## config.mk

```make
export PLATFORM = ihp-sg13g2
export DESIGN_NAME = pipe_stage_skid
export DESIGN_NICKNAME = d
export VERILOG_FILES = /design/src/rtl/pipe_stage_skid.sv
export SDC_FILE = /design/constraint.sdc
export NUM_CORES = 1
export LEC_CHECK = 0
export ABC_CLOCK_PERIOD_IN_PS = 900
export BUFFER_PORTS_ARGS = -buffer_cell sg13g2_buf_2
export CORE_MARGIN = 20
export CORE_UTILIZATION = 35
export CTS_CLUSTER_SIZE = 7
export DETAILED_ROUTE_END_ITERATION = 8
export PLACE_DENSITY_LB_ADDON = 0.15
export SETUP_SLACK_MARGIN = 0.2
export SYNTH_ARGS = -nofsm -noshare
export SYNTH_HDL_FRONTEND = slang
export SYNTH_SLANG_ARGS = --single-unit
```

## constraint.sdc

```tcl
create_clock -name clk -period 0.9 [get_ports clk]
set_clock_uncertainty 0.2 [all_clocks]
set_input_delay 0.09 -clock clk [delete_from_list [all_inputs] [get_ports clk]]
set_output_delay 0.09 -clock clk [all_outputs]
set_load 0.1 [all_outputs]
```

## src/rtl/pipe_stage_skid.sv

```systemverilog
// Pipeline stage register with valid/ready handshake, flush and optional skid.
// Define PIPE_SKID_EN for the two-entry skid build; undefined gives one entry.
module pipe_stage_skid #(
  parameter int unsigned           DATA_WIDTH = 70,
  parameter logic [DATA_WIDTH-1:0] RST_VAL    = {DATA_WIDTH{1'b0}}
) (
  input  logic                  clk,
  input  logic                  rst_n,
  input  logic                  up_valid_i,
  output logic                  up_ready_o,
  input  logic [DATA_WIDTH-1:0] up_data_i,
  output logic                  dn_valid_o,
  input  logic                  dn_ready_i,
  output logic [DATA_WIDTH-1:0] dn_data_o,
  input  logic                  flush_i,
  output logic [1:0]            occ_o
);

  logic                  up_xfer;
  logic                  dn_xfer;
  logic [DATA_WIDTH-1:0] m_data_q;
  logic [DATA_WIDTH-1:0] m_data_d;

  assign up_xfer    = up_valid_i & up_ready_o;
  assign dn_xfer    = dn_valid_o & dn_ready_i;
  assign dn_data_o  = m_data_q;

`ifdef PIPE_SKID_EN

  // Bit 0 is M.valid, bit 1 is S.valid; S without M is unreachable.
  typedef enum logic [1:0] {
    ST_EMPTY = 2'b00,
    ST_ONE   = 2'b01,
    ST_TWO   = 2'b11
  } state_e;

  state_e                state_q;
  state_e                state_d;
  logic [DATA_WIDTH-1:0] s_data_q;
  logic [DATA_WIDTH-1:0] s_data_d;

  assign up_ready_o = ~state_q[1];
  assign dn_valid_o = state_q[0];
  assign occ_o      = {1'b0, state_q[0]} + {1'b0, state_q[1]};

  // Entry FSM: M always holds the older payload, S the younger one.
  always_comb begin
    state_d  = state_q;
    m_data_d = m_data_q;
    s_data_d = s_data_q;
    if (flush_i) begin
      state_d  = ST_EMPTY;
      m_data_d = RST_VAL;
      s_data_d = RST_VAL;
    end else begin
      unique case (state_q)
        ST_EMPTY: begin
          if (up_xfer) begin
            state_d  = ST_ONE;
            m_data_d = up_data_i;
          end
        end
        ST_ONE: begin
          if (up_xfer && dn_xfer) begin
            m_data_d = up_data_i;
          end else if (up_xfer) begin
            state_d  = ST_TWO;
            s_data_d = up_data_i;
          end else if (dn_xfer) begin
            state_d  = ST_EMPTY;
          end
        end
        ST_TWO: begin
          if (dn_xfer) begin
            state_d  = ST_ONE;
            m_data_d = s_data_q;
          end
        end
        default: begin
          state_d = ST_EMPTY;
        end
      endcase
    end
  end

  // State and payload registers.
  always_ff @(posedge clk or negedge rst_n) begin
    if (!rst_n) begin
      state_q  <= ST_EMPTY;
      m_data_q <= RST_VAL;
      s_data_q <= RST_VAL;
    end else begin
      state_q  <= state_d;
      m_data_q <= m_data_d;
      s_data_q <= s_data_d;
    end
  end

`else

  logic m_valid_q;
  logic m_valid_d;

  assign up_ready_o = ~m_valid_q | dn_ready_i;
  assign dn_valid_o = m_valid_q;
  assign occ_o      = {1'b0, m_valid_q};

  // Single entry: load on accept, drop valid when drained.
  always_comb begin
    m_valid_d = m_valid_q;
    m_data_d  = m_data_q;
    if (flush_i) begin
      m_valid_d = 1'b0;
      m_data_d  = RST_VAL;
    end else if (up_xfer) begin
      m_valid_d = 1'b1;
      m_data_d  = up_data_i;
    end else if (dn_xfer) begin
      m_valid_d = 1'b0;
    end
  end

  // Valid and payload registers.
  always_ff @(posedge clk or negedge rst_n) begin
    if (!rst_n) begin
      m_valid_q <= 1'b0;
      m_data_q  <= RST_VAL;
    end else begin
      m_valid_q <= m_valid_d;
      m_data_q  <= m_data_d;
    end
  end

`endif

endmodule

```

---- After elaboration in Yosys (flattened, before gate mapping) ----
Index checks and enable logic that the tools add are counted.
operators by class
  reductions and logical operators ........ 2
  bitwise gates (word level) .............. 4
  muxes and demuxes ....................... 5
operator list
  cell                count
  70-bit 2-to-1 mux   2
  1-bit 2-to-1 mux    3
  3-bit nonzero test  1
  1-bit AND           2
  2-bit nonzero test  1
  1-bit NOT           1
  1-bit bitwise OR    1
word-level totals
  flip-flop bits (word level) ............. 71
  bits of input ports ..................... 75

---- Longest topological paths before layout ----
Gate-level depths: netlist of run 1.
  depth after elaboration ................. 5
  gate-level depth with buffers ........... 5
  mapped depth without buffers ............ 3

---- Worst setup path before layout of run 1 ----
OpenSTA, ideal clock, no wires.
  kind .................................... reg-to-reg
  start ................................... register m_valid_q (netlist: dn_valid_o)
  end ..................................... register m_data_q[0] (netlist: dn_data_o[0])
  buffers on the path ..................... 2
  library setup time ...................... 118 ps
  clock period less this slack ............ 1740 ps
  stages on the path, launching flop included .. 6
  path slack .............................. -840 ps
  arrival time ............................ 1422 ps
  cell sequence ........................... dfrbpq_1 > nand2b_2 > and2_2 > buf_16 > buf_16 > mux2_1
on the way
  longest elaborated chain between the ends .. 4
ends and longest elaborated chain
  item                                 RTL line  RTL
  start: declaration                   101       logic m_valid_q;
  start signal: assignment             129       m_valid_q <= m_valid_d;
  1-bit NOT                            104       assign up_ready_o = ~m_valid_q | dn_ready_i;
  1-bit bitwise OR                     104
  named net up_ready_o                 10        output logic up_ready_o,
  1-bit AND                            24        assign up_xfer = up_valid_i & up_ready_o;
  2-bit nonzero test (no source line)  n/a
  end signal: assignment               130       m_data_q <= m_data_d;
  end: declaration                     21        logic [DATA_WIDTH-1:0] m_data_q;
The timed path passes the listed nets, and every way through them passes these cells.
A chain may end at the register's enable or synchronous reset.

---- Worst setup path in the final report of run 1 ----
  start ................................... register m_valid_q (netlist: dn_valid_o)
  end ..................................... register m_data_q[42] (netlist: dn_data_o[42])
on the way
  longest elaborated chain between the ends .. 4
ends and longest elaborated chain
  item                                 RTL line
  1-bit NOT                            104
  1-bit bitwise OR                     104
  1-bit AND                            24
  2-bit nonzero test (no source line)  n/a
Every way passes these cells.

==> results of run 1 <==
## cell usage after synthesis, drive strengths merged
cell type and count:
a21oi 1, and2 1, buf 26, dfrbpq 71
inv 1, mux2 70, nand2b 1, nor2b 140
tielo 1
## timing repair
item | CTS | global route
hold buffers | 69 | 2
cloned | 0 | 0
endpoints found under the setup margin | 144 | 205
resized for setup | 186 | 19
pin swaps | 1 | 0
endpoints found under the hold margin | 121 | 26
setup buffers | 20 | 22
## final timing paths
path	endpoint	slack (ns)	cells past startpoint	from
hold / removal	dn_data_o[54]	-0.16	3	up_data_i[54]
hold reg to reg	dn_data_o[10]	0.20	2	dn_data_o[10]
min in group asynchronous	dn_data_o[8]	-0.03	2	rst_n
max in group asynchronous	dn_data_o[54]	-0.01	4	rst_n
setup reg to reg	dn_data_o[42]	-0.14	5	dn_valid_o
setup / recovery	dn_data_o[42]	-0.14	5	dn_valid_o
## final cells by class
cell class              count  area [µm²]  share of cell area, %
repair buffers            328        6013                  47.52
flip-flops and latches     71        3607                  28.51
multi-input cells         213        2580                  20.39
clock buffers              17       391.9                  3.097
clock inverters             9       48.99                 0.3872
tie cells                   1       7.258                0.05736
inverters                   1       5.443                0.04302
## flip-flops by register name (all words and copies together) (netlist names)
name        flops
dn_data_o      70
dn_valid_o      1
## per-stage QoR
stage / setup slack, ns / cells / power, mW / utilization, % / hold WS [ns]
6_report: -0.1442 / 640 / 9.455 / 69.91 / -0.1588
5_1_grt: -0.2005 / 640 / 9.730 / 69.91 / -0.1676
4_1_cts: -0.1662 / 617 / 9.348 / 66.66 / -0.1743
2_1_floorplan: -0.5950 / 312 / 5.880 / - / -0.01289
3_5_place_dp: -0.1325 / 502 / 6.343 / 46.85 / 0.1282
3_3_place_gp: -0.1233 / 502 / 6.333 / 46.85 / 0.1218
## worst max-delay path, stage by stage, from the launching register on
cell and delay (ns):
dfrbpq_2 0.19, nand2b_2 0.04, and2_2 0.14, buf_8 0.11, buf_16 0.09, mux2_1 0.16
## power breakdown
part / switching [mW] / internal (mW) / total, mW
Sequential: 0.148 / 4.57 / 4.72
Combinational: 1.10 / 1.38 / 2.48
Clock: 0.889 / 1.37 / 2.26
## cells by family (layout without fill, tap and decap cells)
| group | after synthesis | in the layout |
|---|---|---|
| flip-flops | 71 | 71 |
| AO/OA/AOI/OAI | 1 | 1 |
| other | 1 | 1 |
| AND/OR/NAND/NOR | 142 | 142 |
| multiplexers | 70 | 70 |
| buffers and inverters | 27 | 355 |
## metal layers
layer | track usage [%] | part of all wire, % | vias to the layer above
Metal1 | - | - | 1708
Metal3 | 11.57 | 42 | 19
Metal2 | 20.01 | 57 | 1497
Metal5 | 0 | 0 | -
Metal4 | 0 | 0.45 | 0
==> impl_results.md, run 1 <==
- Failing checks: negative hold slack, max-fanout violations, negative setup slack
- Post-DRT Antenna Nets: 0
- Worst-path fanout max: 8
- Seq/Total Area, Yosys: 52.88%
- RePlAce Congestion: 0.5576
- Routed length on Metal3: 7.737 mm
- IO Port Bufs: 147
- Data arrival, critical path: 1.06 ns
- Nets@finish: 708
- Finished Cell Area: 12,650 µm²
- Post-synthesis mux area share: 19.31%
- Commonest cells after routing, fill and taps aside: nor2b_1 (140), buf_2 (90), dfrbpq_2 (71)
- Synthesis Warnings: 1
- H-tree Lvls: 4
- Actual slew at the worst max-slew pin: 0.2083 ns
- Final Max Slew Viols: 0
- Filler cell count: 744
- Most common cell after layout, fill and taps aside: nor2b_1
- Worst Slack Setup Final: -0.1442 ns
- LEAKAGE: 528.6 nW
- Worst hold slack: -0.1588 ns
- Placed Instance Area: 8479 µm²
- Distinct cells, synth: 12
- Synthesized cell area: 6577 µm²
- Max-fanout violation count: 1
- WS Path Type: reg -> reg
- Final hold vios: 11
- WP data required: 0.91 ns
- Global-route total usage across every layer: 7.643%
- Pwr Density: 747.2 nW/µm²
- Post-synthesis simple-gate area fraction: 19.70%
- Tmin final: 1.044 ns
- Root Driver: buf_4
- First-pass GRT wire length: 26.27 mm
- Mapped Avg Cell Area: 21.08 µm²
- Die Area: 31,360 µm²
- Chip Height: 177.1 µm
- Skew-Pair Late Insertion Delay: 0.33 ns
- Grt ovf: 0
- Slew headroom: 91.69%
- Max_cap viols: 0
- Share of layout cells above drive strength 1: 44.38%
- CTS sink cnt: 71
- FMAX: 957.7 MHz
- Xor and xnor area share after synthesis: 0%
- Post-synth top area cell: dfrbpq_1
- Peak VDD IR: 0.01332 V
- Metal2 Wirelength: 10.51 mm
- Synth area leaders: dfrbpq_1 (53%), mux2_1 (19%), nor2b_1 (19%)
- Core area: 18,100 µm²
- DRT Pass-1 Iters: 4
- Clock tree buffer depth: 2
- Site Rows: 35
- Critical path endpoint category: flop
- Die Wd: 177.1 µm
- Starting Density: 36.34%
- Synth top area share: 52.88%
- Antenna cells: 0
- Detail Placement HPWL: 11.85 mm
- Post-route clock period utilization: 116.0%
- Status: finished with violations
- Largest net degree at the start of global routing: 17
- DR DRC count: 0
- HP Class: in -> reg
- Vias per cell: 5.038
- Setup violations, final: 156
- Post-synthesis compound-gate area fraction: 0.1379%
- CTS Buf Count: 17
- Syn Inst Count: 312
- CTS tree: done
- Post-Route Setup TNS: -11.26 ns
- Metal4 Wirelength: 82 µm
- Syn_nets: 387
- CTS clock-pin slew for the worst setup and hold paths: 0.03 ns
- Drt wl/cell: 28.63 µm
- Main combinational cell family by area after synthesis: simple AND/OR/NAND/NOR gates
- Tap Count: 0
- Number of global-route vias before repair: 3,544
- Final wirelength: 18.33 mm
- RSZ-0062 raised after global routing: true
- Initial DRC Count: 135
- Synth-to-Final Area Change: 92.39%
- Via count: 3,224
- Initial antenna violation count: 0
- Element type at the critical path start: flop
- Ports: 149
- Register bit total from synthesis: 71
No activity file was read; power rests on OpenSTA's default activity.
==> run 2, diff against run 1 <==
Settings changed: CTS_BUF_LIST set to sg13g2_buf_16.
==> run 2 against run 1 <==
  * The run still ends with negative hold slack, max-fanout violations, negative setup slack unresolved
  * Die area unchanged
  * Design area decreased by 1.7%
  * Global-route usage decreased by 0.28 points
  * Register-to-register slack improved by 0.02 ns
  * Flip-flop and latch count unchanged
  * Sequential power about the same
  * First-iteration DRC count decreased by 8.1%
  * Final cell count decreased by 11%
  * Via count decreased by 9.8%
==> impl_results.md, run 2 (synthesis gave the netlist of run 1 again) <==
- CTS tree: done (unchanged)
- Status: finished with violations (unchanged)
- Max_cap viols: 0 (unchanged)
- RR Startpoint: dn_valid_o (unchanged)
- Die Area: 31,360 µm² (unchanged)
- Drt wl/cell: 30.05 µm (was 28.63 µm)
- Root Driver: buf_16 (was buf_4)
- Most common cell after layout, fill and taps aside: nor2b_1 (unchanged)
- Pwr Density: 886.2 nW/µm² (was 747.2 nW/µm²)
- Worst slack, placed: -0.1325 ns (unchanged)
- Core area: 18,100 µm² (unchanged)
- Critical path endpoint category: flop (unchanged)
- Share of layout cells above drive strength 1: 50.09% (was 44.38%)
- CTS Buf Count: 17 (unchanged)
- Post-route clock period utilization: 113.8% (was 116.0%)
- DR DRC count: 0 (unchanged)
- CTS clock-pin slew for the worst setup and hold paths: 0.02 ns (was 0.03 ns)
- Initial DRC Count: 124 (was 135)
- H-tree Lvls: 4 (unchanged)
- Tmin final: 1.024 ns (was 1.044 ns)
- Global-route total usage across every layer: 7.368% (was 7.643%)
- Largest net degree at the start of global routing: 17 (unchanged)
- Final Max Slew Viols: 0 (unchanged)
- Slew headroom: 91.48% (was 91.69%)
- Grt ovf: 0 (unchanged)
- Final hold vios: 74 (was 11)
- Via count: 2,909 (was 3,224)
- Worst Slack Setup Final: -0.1245 ns (was -0.1442 ns)
- Commonest cells after routing, fill and taps aside: nor2b_1 (140), buf_16 (95), buf_2 (90) (was nor2b_1 (140), buf_2 (90), dfrbpq_2 (71))
- FMAX: 976.1 MHz (was 957.7 MHz)
- Data arrival, critical path: 0.91 ns (was 1.06 ns)
- Worst hold slack: -0.07601 ns (was -0.1588 ns)
- Cells along the critical path: nand2b_2 > and2_2 > buf_8 > buf_2 > mux2_1 (was nand2b_2 > and2_2 > buf_8 > buf_16 > mux2_1)
- CP max-delay cell: dfrbpq_2 (unchanged)
- Peak VDD IR: 0.008526 V (was 0.01332 V)
- RSZ-0062 raised after global routing: true (unchanged)
- Max-fanout violation count: 1 (unchanged)
- Synth-to-Final Area Change: 89.13% (was 92.39%)
- WP data required: 0.79 ns (was 0.91 ns)
- Antenna cells: 0 (unchanged)
- DRT Pass-1 Iters: 4 (unchanged)
- Vias per cell: 5.095 (was 5.038)
- Chip Height: 177.1 µm (unchanged)
- WS Path Type: reg -> reg (unchanged)
- Post-DRT Antenna Nets: 0 (unchanged)
- Worst-path fanout max: 8 (unchanged)
- CTS sink cnt: 71 (unchanged)
- CP max stage delay: 0.18 ns (was 0.19 ns)
- Tap Count: 0 (unchanged)
- Initial antenna violation count: 0 (unchanged)
- Detail Placement HPWL: 11.85 mm (unchanged)
- Final core utilization: 68.73% (was 69.91%)
- Nets@finish: 639 (was 708)
- IO Port Bufs: 147 (unchanged)
- Skew-Pair Late Insertion Delay: 0.21 ns (was 0.33 ns)
- Max FFs per register: 70 (unchanged)
- Actual slew at the worst max-slew pin: 0.2137 ns (was 0.2083 ns)
- Final wirelength: 17.16 mm (was 18.33 mm)
- Site Rows: 35 (unchanged)
- Starting Density: 36.34% (unchanged)
- HP Class: in -> async (was in -> reg)
- Clock tree buffer depth: 2 (unchanged)
- Filler cell count: 732 (was 744)
- Ports: 149 (unchanged)
- LEAKAGE: 552.4 nW (was 528.6 nW)
- Failing checks: negative hold slack, max-fanout violations, negative setup slack (unchanged)
- Die Wd: 177.1 µm (unchanged)
- Setup violations, final: 73 (was 156)
- Element type at the critical path start: flop (unchanged)
- First-pass GRT wire length: 25.06 mm (was 26.27 mm)
- Worst Setup SP: dn_valid_o (unchanged)
- RePlAce Congestion: 0.5576 (unchanged)
- Number of global-route vias before repair: 3,252 (was 3,544)
run 2: cell type report:
type | count | area, µm² | area share (%)
multi-input combinational | 213 | 2580 | 20.74
timing repair buffer | 259 | 5420 | 43.57
tie | 1 | 7.258 | 0.05834
clock buffer | 17 | 771.1 | 6.199
inverter | 1 | 5.443 | 0.04376
clock inverter | 9 | 48.99 | 0.3938
sequential | 71 | 3607 | 29.00
run 2: stage by stage:
stage               cells  setup TNS (ns)  instance area, µm²  total power, mW
CTS                   549          -7.476               12140            11.00
detailed placement    502          -7.851                8479            6.343
floorplan             312          -42.05                6706            5.880
global route          571          -9.784               12440            11.30
global placement      502          -7.572                8479            6.333
finish                571          -7.644               12440            11.02
run 2: final timing paths:
check	depth (start not counted)	slack, ns	to
max in group asynchronous	2	0.29	dn_data_o[27]
setup reg to reg	5	-0.12	dn_data_o[23]
hold reg to reg	2	0.21	dn_data_o[46]
setup / recovery	5	-0.12	dn_data_o[23]
min in group clk	4	-0.07	dn_valid_o
hold / removal	1	-0.08	dn_data_o[30]
run 2: power by group:
part	total, mW	switching [mW]	internal [mW]
clock	3.87	1.12	2.75
sequential	4.75	0.168	4.58
combinational	2.41	1.07	1.34
run 2: timing repair:
action / 4_1_cts / 5_1_grt
hold endpoints to repair: 74 / 74
endpoints found under the setup margin: 143 / 144
gates resized for setup: 221 / 13
pin swaps: 0 / 1
setup buffers: 21 / 22
run 2: critical path, delay by kind of cell (launching register included):
kind,cells,cell delay [ns]
muxes,1,0.15
buffers and inverters,2,0.20
and+or+nand+nor,2,0.16
DFF,1,0.18
run 2: layer usage:
layer / global-route usage [%] / wire length (µm) / up-vias
Metal1: - / - / 1570
Metal4: 0 / 164 / 0
Metal3: 11.73 / 7511 / 28
Metal2: 18.53 / 9484 / 1311
Metal5: 0 / 0 / -
==> run 3, diff against run 2 <==
Settings changed: ABC_CLOCK_PERIOD_IN_PS 900 to 1030, CORE_UTILIZATION 35 to 51.
Clock period 0.9 ns to 1.03 ns, I/O delays scaled along.
==> run 3 against run 2 <==
  * The run now fails in 5_1_grt
  * Synthesized cell count unchanged
  * Synthesized area unchanged
==> impl_results.md, run 3 <==
- Syn Inst Count: 312 (unchanged)
- Post-synthesis mux area share: 19.31% (unchanged)
- Count leader, synth: nor2b_1 (unchanged)
- Ports: 149 (unchanged)
- Site Rows: 29 (was 35)
- Synth Flop Type: dfrbpq_1 (unchanged)
- Syn_nets: 387 (unchanged)
- Largest net degree at the start of global routing: 17
- Err: [ERROR DPL-0038] Utilization greater than 100%, impossible to legalize
- Synth area leaders: dfrbpq_1 (53%), mux2_1 (19%), nor2b_1 (19%) (unchanged)
- Chip Height: 153.6 µm (was 177.1 µm)
- Register bit total from synthesis: 71 (unchanged)
- Clock tree buffer depth: 2 (unchanged)
- CTS Buf Count: 17 (unchanged)
- Seq/Total Area, Yosys: 52.88% (unchanged)
- Synth top area share: 52.88% (unchanged)
- Starting Density: 52.97% (was 36.34%)
- CTS sink cnt: 71 (unchanged)
- Fail Step: 5_1_grt
- RePlAce Congestion: 0.5344 (was 0.5576)
- Synthesis Warnings: 1 (unchanged)
- Post-GRT worst EP: dn_data_o[24]$_DFFE_PN0P_/D
- Mapped Avg Cell Area: 21.08 µm² (unchanged)
- IO Port Bufs: 147 (unchanged)
- Root Driver: buf_16 (unchanged)
- Post-synthesis simple-gate area fraction: 19.70% (unchanged)
- Detail Placement HPWL: 10.94 mm (was 11.85 mm)
- Distinct cells, synth: 12 (unchanged)
- Status: did not finish (was finished with violations)
- Die Wd: 153.6 µm (was 177.1 µm)
- Post-synth top area cell: dfrbpq_1 (unchanged)
- Xor and xnor area share after synthesis: 0% (unchanged)
- H-tree Lvls: 4 (unchanged)
- Worst_ep kind: register input
- Synthesized cell area: 6577 µm² (unchanged)
- Main combinational cell family by area after synthesis: simple AND/OR/NAND/NOR gates (unchanged)
- Dpl cells: 488 (was 502)
- Commonest cells post-synth: nor2b_1 (140), dfrbpq_1 (71), mux2_1 (70) (unchanged)
- Post-synthesis compound-gate area fraction: 0.1379% (unchanged)
[run 3: cell counts after synthesis]
Identical to the previous run, type by type.
[run 3: logic make-up after synthesis]
kind of cell / Yosys count
buffers and inverters: 27
other: 1
AND/OR/NAND/NOR: 142
flip-flops: 71
multiplexers: 70
AO/OA/AOI/OAI: 1
[run 3: through the flow]
step	TNS [ns]	hold WS, ns	instance area, µm²	setup WS [ns]	util (%)
floorplan	-32.66	0.000008320	6579	-0.4650	-
global placement	-0.6937	0.08828	8118	-0.02241	65.37
detailed placement	-1.713	0.09529	8125	-0.04854	65.43
CTS	-0.01293	-0.04689	11820	-0.005555	95.22
[run 3: timing repair]
item                       in CTS
gates resized for setup       247
pin swaps                       0
hold buffers                   64
hold endpoints to repair       74
setup buffers                  11
setup endpoints to repair     143
==> run 4, diff against run 3 <==
Settings changed: CORE_UTILIZATION 51 to 40, CTS_BUF_LIST sg13g2_buf_16 to unset, CTS_CLUSTER_SIZE 7 to unset, SETUP_SLACK_MARGIN 0.2 to unset.
==> run 4 against run 3 <==
  * The flow now finishes, with violations (negative hold slack, max-fanout violations, negative setup slack)
==> impl_results.md, run 4 (synthesis gave the netlist of run 1 again) <==
- Status: finished with violations (was did not finish)
- Failing checks: negative hold slack, max-fanout violations, negative setup slack
- Post-DRT Antenna Nets: 0
- RePlAce Congestion: 0.5558 (was 0.5344)
- Commonest cells after routing, fill and taps aside: nor2b_1 (140), buf_8 (103), buf_2 (84)
- Peak VDD IR: 0.006542 V
- Via count: 3,008
- FMAX: 924.2 MHz
- Routed length on Metal3: 6.419 mm
- WP data required: 1.04 ns
- Data arrival, critical path: 1.09 ns
- Reg-to-reg slack, setup: -0.05 ns
- Initial DRC Count: 89
- Cells on worst reg2reg path: 5
- Tap Count: 0
- Setup violations, final: 62
- Largest net degree at the start of global routing: 17
- Site Rows: 33 (was 29)
- Drt wl/cell: 26.57 µm
- Worst-path fanout max: 8
- H-tree Lvls: 4 (unchanged)
- CTS sink cnt: 71 (unchanged)
- Final wirelength: 16.10 mm
- Cell Count, Final, Fillers Out: 606
- Chip Height: 168.2 µm (was 153.6 µm)
- Final hold vios: 2
- Nets@finish: 668
- Cells along the critical path: nand2b_2 > and2_2 > buf_8 > buf_16 > mux2_1
- CP max-delay cell: dfrbpq_2
- Element type at the critical path start: flop
- Detail Placement HPWL: 11.25 mm (was 10.94 mm)
- WS Path Type: reg -> reg
- HP Class: in -> reg
- Buffers and inverters on the worst path: 2
- RSZ-0062 raised after global routing: true
- Most common cell after layout, fill and taps aside: nor2b_1
- Initial antenna violation count: 0
- Vias per cell: 4.964
- Hold Startpoint: dn_ready_i
- Pwr Density: 710.5 nW/µm²
- Metal2 Wirelength: 9.595 mm
- LEAKAGE: 439.7 nW
- Die Area: 28,300 µm²
- Starting Density: 41.30% (was 52.97%)
- Hold Path Depth: 4
- Skew-Pair Late Insertion Delay: 0.33 ns
- Grt ovf: 0
- Critical path endpoint category: flop
- Ports: 149 (unchanged)
- Final Max Slew Viols: 0
- Max_cap viols: 0
- Global-route total usage across every layer: 7.541%
- Core area: 15,930 µm²
- Synth-to-Final Area Change: 70.73%
- First-pass GRT wire length: 23.64 mm
- Root Driver: buf_4 (was buf_16)
- DRT Pass-1 Iters: 4
- Top delay family on crit path: simple AND/OR/NAND/NOR gates
- CTS Buf Count: 17 (unchanged)
- Worst hold slack: -0.1097 ns
- CTS clock-pin slew for the worst setup and hold paths: 0.03 ns
- Actual slew at the worst max-slew pin: 0.2081 ns
- Post-route clock period utilization: 105.1%
- DR DRC count: 0
- Antenna cells: 0
- RR Startpoint: dn_valid_o
- Max-fanout violation count: 1
- Die Wd: 168.2 µm (was 153.6 µm)
- Filler cell count: 676
- CTS tree: done
- Worst Slack Setup Final: -0.05202 ns
- Tmin final: 1.082 ns
- Number of global-route vias before repair: 3,303
- Worst hold endpoint: dn_valid_o
- Slew headroom: 91.70%
- Metal4 Wirelength: 88 µm
- CP max stage delay: 0.19 ns
- Reg-to-Reg End: dn_data_o[24]
- Max FFs per register: 70
- IO Port Bufs: 147 (unchanged)
- Dpl cells: 489 (was 488)
- Clock tree buffer depth: 2 (unchanged)
- Final core utilization: 70.51%
- Share of layout cells above drive strength 1: 33.50%
-- run 4: area by class of cell --
type                    count  area, µm²  area share, %
flip-flops and latches     71       3480          30.99
tie cells                   1      7.258        0.06463
inverters                   1      5.443        0.04847
clock buffers              23      435.5          3.878
repair buffers            288       4678          41.65
clock inverters             9      48.99         0.4363
multi-input cells         213       2575          22.93
-- run 4: how the worst max path moves through the flow --
stage                          start             to  cells past startpoint
final                     dn_valid_o  dn_data_o[24]                      5
after global routing      dn_valid_o     up_ready_o                      3
after CTS                 dn_valid_o     up_ready_o                      3
after detailed placement     flush_i  dn_data_o[55]                      6
after global placement    dn_ready_i  dn_data_o[22]                      6
after floorplan           dn_valid_o   dn_data_o[0]                      5
-- run 4: power by group --
| part | internal, mW | switching [mW] |
|---|---|---|
| Combinational | 0.972 | 0.927 |
| Sequential | 3.94 | 0.0921 |
| Clock | 1.26 | 0.792 |
| Total | 6.17 | 1.81 |
-- run 4: routing by layer --
layer | track usage [%] | part of all wire [%] | up-vias
Metal5 | 0 | 0 | -
Metal4 | 0 | 0.55 | 0
Metal3 | 10.98 | 40 | 14
Metal2 | 20.33 | 60 | 1356
Metal1 | - | - | 1638
-- run 4: metrics by stage --
stage | hold WS, ns | power (mW) | setup WS (ns) | setup TNS (ns) | instance area, µm²
after CTS | -0.1376 | 7.847 | -0.05407 | -1.582 | 10590
after detailed placement | 0.09270 | 5.459 | -0.04209 | -1.084 | 8216
after global placement | 0.08604 | 5.448 | -0.03202 | -0.7446 | 8208
after global routing | -0.1220 | 8.235 | -0.08976 | -4.185 | 11230
after floorplan | 0.000008320 | 5.082 | -0.4650 | -32.66 | 6579
final | -0.1097 | 7.979 | -0.05202 | -2.122 | 11230
-- run 4: timing repair --
action	CTS	global route
hold buffers	75	1
gates resized for setup	90	69
endpoints found under the setup margin	116	134
endpoints found under the hold margin	85	2
setup buffers	7	3
-- run 4: tightest hold or removal path: cells and delay by family --
kind | cells | cell delay (ns)
buffers and inverters | 2 | 0.13
AND/OR/NAND/NOR | 1 | 0.09
AO/OA/AOI/OAI | 1 | 0.05
